--- src/rtl/fp_addsub_issue.sv ---
// FADD.S/FSUB.S issue/retire stage: request FIFO in front of the external
// combinational adder, IEEE special-case resolution, registered writeback.
module fp_addsub_issue #(
    parameter int DEPTH = 2,
    parameter int TAGW  = 5
) (
    input  logic                       clk,
    input  logic                       rst,
    input  logic                       flush,
    input  logic                       req_valid,
    output logic                       req_ready,
    input  logic                       req_op,
    input  logic [31:0]                req_a,
    input  logic [31:0]                req_b,
    input  logic [TAGW-1:0]            req_rd,
    output logic                       add_fpop,
    output logic [31:0]                add_data1,
    output logic [31:0]                add_data2,
    input  logic [31:0]                add_result,
    output logic                       wb_valid,
    input  logic                       wb_ready,
    output logic [TAGW-1:0]            wb_rd,
    output logic [31:0]                wb_data,
    output logic [1:0]                 wb_flags,
    output logic [$clog2(DEPTH):0]     fifo_count
);
    localparam int PW = $clog2(DEPTH);
    localparam int CW = PW + 1;

    logic            mem_op [DEPTH];
    logic [31:0]     mem_a  [DEPTH];
    logic [31:0]     mem_b  [DEPTH];
    logic [TAGW-1:0] mem_rd [DEPTH];

    logic [PW-1:0] head, tail;
    logic [CW-1:0] count;
    logic          empty, push, pop;

    assign empty      = (count == '0);
    assign req_ready  = (count != CW'(DEPTH));
    assign push       = req_valid && req_ready && !flush;
    assign pop        = !empty && (!wb_valid || wb_ready);
    assign fifo_count = count;

    assign add_fpop  = empty ? 1'b0  : mem_op[head];
    assign add_data1 = empty ? 32'h0 : mem_a[head];
    assign add_data2 = empty ? 32'h0 : mem_b[head];

    logic [31:0] op_a, op_b;
    logic [7:0]  ea, eb, er;
    logic        a_nan, b_nan, a_inf, b_inf, a_zero, b_zero, wrap;
    logic [31:0] res_data;
    logic        res_nv, res_of;

    always_comb begin
        op_a   = add_data1;
        op_b   = {add_data2[31] ^ add_fpop, add_data2[30:0]};
        ea     = op_a[30:23];
        eb     = op_b[30:23];
        er     = add_result[30:23];
        a_nan  = (ea == 8'hFF) && (op_a[22:0] != '0);
        b_nan  = (eb == 8'hFF) && (op_b[22:0] != '0);
        a_inf  = (ea == 8'hFF) && (op_a[22:0] == '0);
        b_inf  = (eb == 8'hFF) && (op_b[22:0] == '0);
        a_zero = (ea == 8'h00);
        b_zero = (eb == 8'h00);
        // Same-sign sum at the top binade must stay at FE or go to inf;
        // anything else means the adder's exponent wrapped.
        wrap   = (op_a[31] == op_b[31]) && ((ea == 8'hFE) || (eb == 8'hFE))
                 && (er != 8'hFE);
        res_data = add_result;
        res_nv   = 1'b0;
        res_of   = 1'b0;
        if (a_nan || b_nan) begin
            res_data = 32'h7FC00000;
            res_nv   = (a_nan && !op_a[22]) || (b_nan && !op_b[22]);
        end else if (a_inf && b_inf && (op_a[31] != op_b[31])) begin
            res_data = 32'h7FC00000;
            res_nv   = 1'b1;
        end else if (a_inf) begin
            res_data = op_a;
        end else if (b_inf) begin
            res_data = op_b;
        end else if (a_zero && b_zero) begin
            res_data = {op_a[31] & op_b[31], 31'h0};
        end else if (a_zero) begin
            res_data = op_b;
        end else if (b_zero) begin
            res_data = op_a;
        end else if ((op_a[30:0] == op_b[30:0]) && (op_a[31] != op_b[31])) begin
            res_data = 32'h0;
        end else if ((er == 8'hFF) || wrap) begin
            res_data = {add_result[31], 8'hFF, 23'h0};
            res_of   = 1'b1;
        end else if (er == 8'h00) begin
            res_data = {add_result[31], 31'h0};
        end
    end

    always_ff @(posedge clk) begin
        if (push) begin
            mem_op[tail] <= req_op;
            mem_a[tail]  <= req_a;
            mem_b[tail]  <= req_b;
            mem_rd[tail] <= req_rd;
        end
    end

    always_ff @(posedge clk) begin
        if (rst) begin
            head     <= '0;
            tail     <= '0;
            count    <= '0;
            wb_valid <= 1'b0;
            wb_rd    <= '0;
            wb_data  <= '0;
            wb_flags <= '0;
        end else if (flush) begin
            head     <= '0;
            tail     <= '0;
            count    <= '0;
            wb_valid <= 1'b0;
        end else begin
            if (push) tail <= tail + PW'(1);
            if (pop)  head <= head + PW'(1);
            count <= count + CW'(push) - CW'(pop);
            if (pop) begin
                wb_valid <= 1'b1;
                wb_rd    <= mem_rd[head];
                wb_data  <= res_data;
                wb_flags <= {res_nv, res_of};
            end else if (wb_ready) begin
                wb_valid <= 1'b0;
            end
        end
    end
endmodule
--- config.mk ---
export PLATFORM = ihp-sg13g2
export DESIGN_NAME = fp_addsub_issue
export DESIGN_NICKNAME = d
export VERILOG_FILES = /design/src/rtl/fp_addsub_issue.sv
export SDC_FILE = /design/constraint.sdc
export NUM_CORES = 1
export LEC_CHECK = 0
export ABC_AREA = 1
export ABC_CLOCK_PERIOD_IN_PS = 5000
export BUFFER_PORTS_ARGS = -buffer_cell sg13g2_buf_4
export CORE_ASPECT_RATIO = 0.5
export CORE_MARGIN = 24
export CORE_UTILIZATION = 55
export DETAILED_ROUTE_END_ITERATION = 16
export PLACE_DENSITY_LB_ADDON = 0.1
export SLEW_MARGIN = 20
export SYNTH_ARGS = -nofsm -noshare
export SYNTH_HDL_FRONTEND = slang
export SYNTH_SLANG_ARGS = --single-unit
--- constraint.sdc ---
create_clock -name clk -period 5 [get_ports clk]
set_input_delay 0.5 -clock clk [delete_from_list [all_inputs] [get_ports clk]]
set_output_delay 0.5 -clock clk [all_outputs]
set_load 0.02 [all_outputs]
==> run_results.csv, run 1 <==
group,metric,value,unit
run_status,status,"finished with violations",
run_status,failed_checks,"max-fanout violations",
timing,setup_viol,0,
routing,drtAntennaViolNets,0,
grt,grt_pass1_vias,10800,
cts,clk_latency,0.38,ns
floorplan,die_area,58100,um^2
power_and_ir_drop,power,4.76,mW
placement,dpl_worst_slack,2.02,ns
cts,cts_tree,"built",
synthesis,ys.flop_type,"dfrbpq_1",
synthesis,avgSynthCellArea,14.3,um^2
routing,drc_errors,0,
floorplan,core_area,35700,um^2
layout,antennaDiodeCount,0,
cts,cts_setup_buffers,0,
synthesis,syn_inst,1399,
routing,routedWlPerCell,28.2,um
routing,via_count,10300,
timing,drv_fanout,1,
grt,grt_max_degree,17,
timing,fmax,0.329,GHz
setup_path,cp_data_arrival_time,3.29,ns
timing,slew-limit-headroom,0.842,
power_and_ir_drop,p_comb_frac,0.187,
grt,grt_pass1_wl,77.9,mm
placement,gp_congestion,0.564,
synthesis,synth_top_area_cell,"dfrbpq_1",
layout,register_area,9060,um^2
synthesis,synth_area_leaders,"dfrbpq_1, nand2_1, o21ai_1",
timing,worst_slew_pin_slew,0.396,ns
timing,setup_tns,0,ns
placement,port_buffers,214,
synthesis,synth_top_cell_area_share,0.453,
grt,grt_overflow,0,
cts,cts_root_buf,"buf_8",
layout,nets,1983,
setup_path,critPathKind,"flip-flop to flip-flop",
timing,fin_crit,3.04,ns
layout,area_growth,27.2,%
power_and_ir_drop,p_switching,1.18,mW
routing,viasPerCell,5.47,
cts,clockBufferDepth,3,
synthesis,ys_top_cells_by_count,"nand2_1, dfrbpq_1, o21ai_1, inv_1, nor2_1",
layout,drive_gt1_frac,0.220,
floorplan,start_util,0.561,
floorplan,chipHeight,183,um
synthesis,synth_cell_type_count,33,
layout,utilization,0.713,
setup_path,endpoint_kind,"flip-flop",
power_and_ir_drop,internal_power,3.57,mW
timing,period_share,0.607,
cts,cts_buffers,49,
grt,antenna_found_initial,0,
floorplan,pin_count,215,
layout,multi_input_area,8750,um^2
power_and_ir_drop,p_clk_frac,0.309,
routing,drt_wl_total,53.0,mm
cts,cts.repair.resized,0,
timing,hold_slack,0.287,ns
synthesis,yosysMostFrequentCell,"nand2_1",
worst_hold_path,hold_path_class,"flip-flop to flip-flop",
floorplan,die_width,318,um
synthesis,ys_warn_count,1,
power_and_ir_drop,swShare,0.249,
cts,cts_htree_levels,5,
routing,dr.first_iter.drc_count,603,
job,maxCapViolations,0,
synthesis,syn_area,20000,um^2
power_and_ir_drop,ir_drop,3950,uV
layout,fill_cells,1747,
grt,grt_util_all_layers,0.117,
cts,clock_sinks,185,
timing,fin_skew,0.00860,ns
setup_path,worst_ep_required_time,5.25,ns
cts,holdBufCountCts,0,
timing,slew_violations,0,
routing,first_pass_iters,5,
power_and_ir_drop,p_leak,806,nW
floorplan,nWellTaps,0,
timing,hold_viol_final,0,
power_and_ir_drop,pwr_density_cell,187,nW/um^2
timing,fin_ws,1.96,ns
cts,clk_pin_slew,0.03,ns
synthesis,ys_ff_latch,185,
setup_path,worstPathMaxFanout,8,
setup_path,startpoint_type,"flip-flop",
placement,place_hpwl,44.1,mm
floorplan,rows,35,
timing,rsz0062_at_grt,"false",
power_and_ir_drop,pwr-share-seq,0.504,
synthesis,ys_seq_area_frac,0.453,
final cells by class:
class | count | share of cell area
Sequential cell | 185 | 0.356
Timing Repair Buffer | 326 | 0.154
Clock buffer | 49 | 0.0591
Inverter | 147 | 0.0331
Tie cell | 185 | 0.0527
Clock inverter | 7 | 0.00150
Multi-Input combinational cell | 982 | 0.344
cell usage in the layout, fill, tap and decap left out, types with 2 or more instances in the layout:
cell	instances
nand2_1	375
buf_4	214
dfrbpq_1	185
tiehi	185
o21ai_1	183
inv_1	150
buf_1	112
nor2_1	103
nand2_2	73
a21oi_1	58
a21oi_2	34
buf_8	33
nand3_1	31
nor3_2	29
nand2b_1	24
buf_16	16
nor4_1	14
nor2_2	9
nor2b_1	9
xnor2_1	9
nor3_1	9
xor2_1	8
and2_1	4
nand4_1	3
inv_4	2
and3_1	2
a221oi_1	2
flip-flops by register name, summed over array words and instances (netlist names), named ones only:
| signal | flops |
|---|---|
| wb_flags | 2 |
| fifo_count | 2 |
| wb_data | 32 |
| mem_a | 64 |
| wb_valid | 1 |
| mem_b | 64 |
| wb_rd | 5 |
| head | 1 |
| mem_op | 2 |
| mem_rd | 10 |
| tail | 1 |
power groups by stage:
stage / registers (mW) / logic (mW) / clock network (mW)
final: 2.40 / 0.891 / 1.47
after global routing: 2.41 / 0.978 / 1.54
after CTS: 2.40 / 0.878 / 1.47
after detailed placement: 2.41 / 0.869 / 0
after global placement: 2.41 / 0.849 / 0
after floorplan: 2.38 / 0.648 / 0
path summary, 6_finish.rpt:
check / end / slack [ns] / from / cells after the start
hold reg to reg: mem_a[1][29]$_DFFE_PP_ / 0.29 / mem_a[1][29]$_DFFE_PP_ / 2
hold / removal: mem_a[1][29]$_DFFE_PP_ / 0.29 / mem_a[1][29]$_DFFE_PP_ / 2
setup reg to reg: wb_data[0]$_SDFFE_PP0P_ / 1.96 / flip-flop / 20
setup / recovery: wb_data[0]$_SDFFE_PP0P_ / 1.96 / flip-flop / 20
through the flow:
| step | std cells | area, um^2 |
|---|---|---|
| after floorplan | 1583 | 21400 |
| after global placement | 1825 | 23900 |
| after detailed placement | 1825 | 23900 |
| after CTS | 1881 | 25500 |
| after global routing | 1881 | 25500 |
| final | 1881 | 25500 |
kinds of logic after synthesis:
group,after synthesis,share of synthesized area
simple gates,688,0.289
xor+xnor,17,0.0123
compound gates,277,0.135
flops,185,0.453
other cells,1,0.000363
buf+inv,231,0.110
routing by layer:
metal	routed length [um]	global-route usage	vias up
Metal1	-	-	5342
Metal2	24500	0.252	4667
Metal3	26700	0.217	268
Metal4	1650	0.00237	13
Metal5	185	0.00122	-
worst max-delay path: stages, from the launching register on:
cell and delay (ns):
dfrbpq_1 0.30, buf_1 0.20, buf_1 0.21, buf_1 0.20, buf_1 0.19, buf_1 0.19
nand2_1 0.10, a21oi_2 0.16, xor2_1 0.14, nor2_1 0.05, nand2_1 0.04, nor2_1 0.03
nand3_1 0.08, nand2_2 0.13, nor2_2 0.09, buf_1 0.23, buf_1 0.27, nand2_1 0.11
nand2_1 0.06, nand2_1 0.05, a21oi_1 0.07
Power figures use the tool's default switching activity.
==> run 2, diff against run 1 <==
--- a/config.mk
+++ b/config.mk
@@ -6,11 +6,11 @@
 export NUM_CORES = 1
 export LEC_CHECK = 0
 export ABC_AREA = 1
-export ABC_CLOCK_PERIOD_IN_PS = 5000
+export ABC_CLOCK_PERIOD_IN_PS = 2550
 export BUFFER_PORTS_ARGS = -buffer_cell sg13g2_buf_4
 export CORE_ASPECT_RATIO = 0.5
 export CORE_MARGIN = 24
-export CORE_UTILIZATION = 55
+export CORE_UTILIZATION = 52
 export DETAILED_ROUTE_END_ITERATION = 16
 export PLACE_DENSITY_LB_ADDON = 0.1
 export SLEW_MARGIN = 20
==> constraint.sdc (replaced) <==
create_clock -name clk -period 2.55 [get_ports clk]
set_input_delay 0.255 -clock clk [delete_from_list [all_inputs] [get_ports clk]]
set_output_delay 0.255 -clock clk [all_outputs]
set_load 0.02 [all_outputs]
==> run 2 against run 1 <==
The run still ends with max-fanout violations unresolved; cell area grew 3.2%; final cell count grew 0.37%; routed wire length shrank 3.0%; core utilization shrank 1.7 points; clock-buffer cell count is the same; via count shrank 0.75%; highest routed layer unchanged; global-route usage shrank 0.75 points; clock skew grew 0.0019 ns; sequential cell count is the same; register-to-register slack lost 1.8 ns; worst hold slack lost 0.17 ns.
==> run_results.csv, run 2 (synthesized netlist as in run 1, its figures left out) <==
group,metric,value,unit
worst_hold_path,hold_path_class,"input port to flip-flop",
cts,clock_sinks,185,
timing,drv_fanout,1,
cts,clockBufferDepth,3,
timing,setup_tns,0,ns
setup_path,r2r-start,"fifo_count[1]$_SDFF_PP0_",
setup_path,cp_data_arrival_time,2.53,ns
floorplan,pin_count,215,
grt,grt_util_all_layers,0.110,
grt,grt_max_degree,17,
setup_path,rr_worst_depth,17,
setup_path,slowest_stage,"dfrbpq_1",
timing,fmax,0.423,GHz
floorplan,die_width,325,um
routing,drt_wl_total,51.4,mm
cts,cts_buffers,49,
routing,metal2_length,24.5,mm
routing,via_count,10200,
timing,fin_skew,0.0105,ns
routing,metal4_length,1.48,mm
setup_path,startpoint_type,"flip-flop",
routing,dr.first_iter.drc_count,569,
worst_hold_path,holdPathStages,2,
floorplan,start_util,0.530,
timing,rsz0062_at_grt,"false",
cts,clk_latency,0.30,ns
power_and_ir_drop,ir_drop,15600,uV
layout,nets,1990,
setup_path,max_stage_delay,0.22,ns
routing,viasPerCell,5.41,
setup_path,worstPathMaxFanout,8,
timing,hold_viol_final,0,
floorplan,die_area,60800,um^2
floorplan,rows,36,
layout,register_area,9060,um^2
timing,setup_viol,0,
setup_path,rr_endpoint,"wb_data[16]$_SDFFE_PP0P_",
job,maxCapViolations,0,
cts,clk_pin_slew,0.02,ns
run_status,failed_checks,"max-fanout violations",
power_and_ir_drop,pwr_density_cell,394,nW/um^2
grt,grt_pass1_vias,10600,
setup_path,r2r_slack,0.19,ns
setup_path,path_cells,"nor2_2 > buf_4 > buf_2 > nor2_1 > nand2b_1 > inv_1 > nor4_1 > nand2_1 > nor2_2 > nand2_1 > nand2_2 > nand3_1 > buf_2 > buf_2 > nor3_2 > nand2_2 > a21oi_2",
setup_path,cp_common_cell,"buf_2",
layout,final_common_cell,"nand2_1",
layout,fin_cells,1888,
setup_path,startpoint,"fifo_count[1]$_SDFF_PP0_",
placement,gp_congestion,0.545,
routing,routedWlPerCell,27.2,um
grt,grt_overflow,0,
setup_path,path_delay_family,"simple AND/OR/NAND/NOR gates",
setup_path,endpoint_kind,"flip-flop",
routing,first_pass_iters,5,
layout,top_regs,"mem_a x64, mem_b x64, wb_data x32",
routing,drtAntennaViolNets,0,
timing,fin_crit,2.36,ns
placement,dp.cells,1832,
worst_hold_path,min_to,"wb_data[31]$_SDFFE_PP0P_",
layout,fill_cells,1849,
grt,antenna_found_initial,0,
layout,antennaDiodeCount,0,
layout,drive_gt1_frac,0.228,
routing,drc_errors,0,
cts,cts_tree,"built",
grt,grt_pass1_wl,75.9,mm
timing,period_share,0.927,
layout,mostFrequentLayoutCells,"nand2_1, buf_4, tiehi, dfrbpq_1, o21ai_1",
layout,multi_input_area,8750,um^2
cts,cts_root_buf,"buf_16",
timing,slew_violations,0,
setup_path,critPathKind,"flip-flop to flip-flop",
routing,wl_metal3,25.3,mm
floorplan,nWellTaps,0,
worst_hold_path,hp-start,"rst",
placement,place_hpwl,42.6,mm
cts,cts_htree_levels,5,
setup_path,crit_buf_inv,5,
layout,area_growth,31.3,%
placement,port_buffers,214,
floorplan,core_area,37800,um^2
timing,worst_slew_pin_slew,0.382,ns
floorplan,chipHeight,187,um
setup_path,worst_ep_required_time,2.71,ns
run_status,status,"finished with violations",
timing,slew-limit-headroom,0.848,
power_and_ir_drop,p_leak,911,nW
cts,holdBufCountCts,0,
-- run 2: final cells by class --
class                      count  share of cell area
sequential                   185               0.345
tie                          185              0.0511
inverter                     147              0.0320
clock buffer                  49              0.0846
clock inverter                 7             0.00145
multi-input combinational    982               0.333
timing repair buffer         333               0.153
-- run 2: power by group --
part | switching (mW) | internal (mW) | total [mW]
clock network | 1.11 | 2.79 | 3.90
logic | 1.12 | 0.638 | 1.76
registers | 0.170 | 4.53 | 4.70
-- run 2: worst max path at each step --
stage / end / slack [ns] / cells after the start
after CTS: wb_data[16]$_SDFFE_PP0P_ / 0.08 / 16
after global routing: wb_data[9]$_SDFFE_PP0P_ / 0.02 / 16
after global placement: wb_data[9]$_SDFFE_PP0P_ / 0.19 / 17
after detailed placement: wb_data[16]$_SDFFE_PP0P_ / 0.10 / 16
final: wb_data[16]$_SDFFE_PP0P_ / 0.19 / 17
after floorplan: wb_data[14]$_SDFFE_PP0P_ / 0.80 / 16
-- run 2: worst register-to-register path: cells and delay by family (launching register included) --
| family | cells | stage delay [ns] |
|---|---|---|
| and+or+nand+nor | 11 | 1.16 |
| AOI/OAI and AO/OA | 1 | 0.06 |
| buffers and inverters | 5 | 0.81 |
| DFF | 1 | 0.22 |
-- run 2: per-layer routing --
layer,GRT usage,up-vias,part of all wire
Metal3,0.198,278,0.49
Metal1,-,5356,-
Metal4,0.00115,11,0.029
Metal2,0.245,4568,0.48
Metal5,0,-,0.0033
-- run 2: repair_timing --
action                     in CTS  in global routing
setup endpoints to repair       0                 19
setup buffers                   0                  0
resized for setup               0                  7
-- run 2: metrics by stage --
step	cell area (um^2)	util	hold WS [ns]	total power, mW	setup slack [ns]
5_1_grt	26300	0.696	0.0882	10.7	0.0153
6_report	26300	0.696	0.115	10.4	0.186
2_1_floorplan	21400	-	0.266	5.94	0.802
3_5_place_dp	24000	0.636	0.281	6.43	0.105
3_3_place_gp	24000	0.636	0.276	6.39	0.193
4_1_cts	26300	0.696	0.0847	10.3	0.0764
==> run 3, diff against run 2 <==
--- a/config.mk
+++ b/config.mk
@@ -7,7 +7,7 @@
 export LEC_CHECK = 0
 export ABC_AREA = 1
 export ABC_CLOCK_PERIOD_IN_PS = 2550
-export BUFFER_PORTS_ARGS = -buffer_cell sg13g2_buf_4
+export BUFFER_PORTS_ARGS = -buffer_cell sg13g2_buf_2
 export CORE_ASPECT_RATIO = 0.5
 export CORE_MARGIN = 24
 export CORE_UTILIZATION = 52
==> run 3 against run 2 <==
The flow still finishes with violations (max-fanout violations); clock power is essentially flat; sequential cell count unchanged; worst hold slack gained 0.0043 ns; clock skew decreased by 0.0028 ns; sequential share of layout area rose by 1.6 points; non-clock buffer count up 5; core utilization down 3.0 points; final cell count is 0.26% higher; critical endpoint is now wb_data[14]$_SDFFE_PP0P_; largest power group unchanged.
==> run_results.csv, run 3 (synthesized netlist as in run 1, its figures left out) <==
group,metric,value,unit
routing,drtAntennaViolNets,0,
floorplan,die_area,60800,um^2
cts,clk_latency,0.29,ns
routing,viasPerCell,5.42,
floorplan,core_area,37800,um^2
floorplan,die_width,325,um
setup_path,worstPathMaxFanout,8,
layout,area_growth,25.6,%
grt,grt_pass1_vias,10800,
cts,cts_root_buf,"buf_16",
timing,slew-limit-headroom,0.863,
floorplan,start_util,0.530,
layout,final_area,25100,um^2
run_status,status,"finished with violations",
grt,grt_max_degree,17,
setup_path,cp_data_arrival_time,2.51,ns
layout,mostFrequentLayoutCells,"nand2_1, buf_2, tiehi, dfrbpq_1, o21ai_1",
floorplan,rows,36,
worst_hold_path,hp-start,"rst",
timing,setup_tns,0,ns
timing,fmax,0.425,GHz
floorplan,chipHeight,187,um
placement,gp_congestion,0.552,
grt,antenna_found_initial,0,
setup_path,critPathKind,"flip-flop to flip-flop",
routing,drc_errors,0,
floorplan,pin_count,215,
floorplan,nWellTaps,0,
timing,fin_skew,0.00767,ns
layout,top_regs,"mem_a x64, mem_b x64, wb_data x32",
routing,first_pass_iters,5,
routing,via_count,10300,
cts,cts_tree,"built",
worst_hold_path,hold_path_class,"input port to flip-flop",
setup_path,startpoint_type,"flip-flop",
placement,port_buffers,214,
timing,hold_viol_final,0,
setup_path,worst_ep_required_time,2.71,ns
cts,clockBufferDepth,3,
cts,cts.repair.resized,0,
timing,slew_violations,0,
timing,period_share,0.922,
layout,drive_gt1_frac,0.225,
power_and_ir_drop,pwr_density_cell,410,nW/um^2
layout,nets,1995,
cts,cts_htree_levels,5,
job,maxCapViolations,0,
routing,wl_metal3,25.9,mm
cts,clock_sinks,185,
routing,drt_wl_total,51.6,mm
grt,grt_util_all_layers,0.109,
timing,drv_fanout,1,
power_and_ir_drop,p_leak,946,nW
layout,antennaDiodeCount,0,
grt,grt_overflow,0,
routing,metal2_length,24.2,mm
grt,grt_pass1_wl,75.5,mm
timing,fin_crit,2.35,ns
cts,cts_buffers,49,
run_status,failed_checks,"max-fanout violations",
routing,routedWlPerCell,27.3,um
layout,final_common_cell,"nand2_1",
cts,cts_setup_buffers,0,
setup_path,endpoint_kind,"flip-flop",
routing,dr.first_iter.drc_count,556,
timing,worst_slew_pin_slew,0.343,ns
layout,utilization,0.666,
timing,setup_viol,0,
placement,post_dp_cell_area,22900,um^2
power_and_ir_drop,ir_drop,9170,uV
cts,holdBufCountCts,0,
cts,clk_pin_slew,0.02,ns
timing,rsz0062_at_grt,"false",
layout,fill_cells,1935,
routing,metal4_length,1.37,mm
placement,place_hpwl,42.9,mm
-- run 3: changes by cell type in the layout (fill, tap and decap cells not counted), sizes merged --
cell  delta
buf      +5
-- run 3: path summary, 6_finish.rpt --
path	end	slack [ns]	depth (start not counted)
worst max register to register	wb_data[14]$_SDFFE_PP0P_	0.20	15
worst min register to register	mem_b[0][25]$_DFFE_PP_	0.29	2
worst min-delay path	wb_data[31]$_SDFFE_PP0P_	0.12	2
worst max-delay path	wb_data[14]$_SDFFE_PP0P_	0.20	15
-- run 3: layout make-up --
type                            count  area (um^2)  share of cell area
Timing Repair Buffer              338         2880               0.115
Inverter                          147          842              0.0335
Multi-Input combinational cell    982         8750               0.348
Tie cell                          185         1340              0.0534
Sequential cell                   185         9060               0.361
Clock buffer                       49         2220              0.0884
Clock inverter                      7         38.1             0.00152
-- run 3: where the power goes --
part	switching (mW)	internal, mW
Combinational	1.12	0.565
Sequential	0.173	4.53
Clock	1.12	2.79
Total	2.41	7.89
-- run 3: worst max-delay path, cell delays in order (launching register included) --
cell and delay [ns]:
dfrbpq_2 0.29, buf_1 0.23, buf_2 0.19, o21ai_1 0.19
nand2_1 0.08, inv_1 0.08, nor4_1 0.14, nand2_1 0.11
nor2_2 0.08, nand2_1 0.07, nand2_2 0.04, nand3_1 0.22
buf_1 0.22, nor3_2 0.13, nand2_2 0.08, a21oi_2 0.06
-- run 3: metrics by stage --
step | hold slack [ns] | setup slack, ns | cells | power [mW]
3_5_place_dp | 0.281 | 0.0579 | 1837 | 6.37
2_1_floorplan | 0.266 | 0.802 | 1583 | 5.94
5_1_grt | 0.0904 | 0.0202 | 1893 | 10.7
4_1_cts | 0.0879 | 0.0271 | 1893 | 10.3
3_3_place_gp | 0.277 | 0.0865 | 1837 | 6.33
6_report | 0.119 | 0.199 | 1893 | 10.3
-- run 3: per-layer routing --
layer / GRT usage / share of wire / vias to the layer above
Metal5: 0 / 0.0026 / -
Metal4: 0.00159 / 0.027 / 13
Metal3: 0.202 / 0.50 / 232
Metal2: 0.235 / 0.47 / 4643
Metal1: - / - / 5381
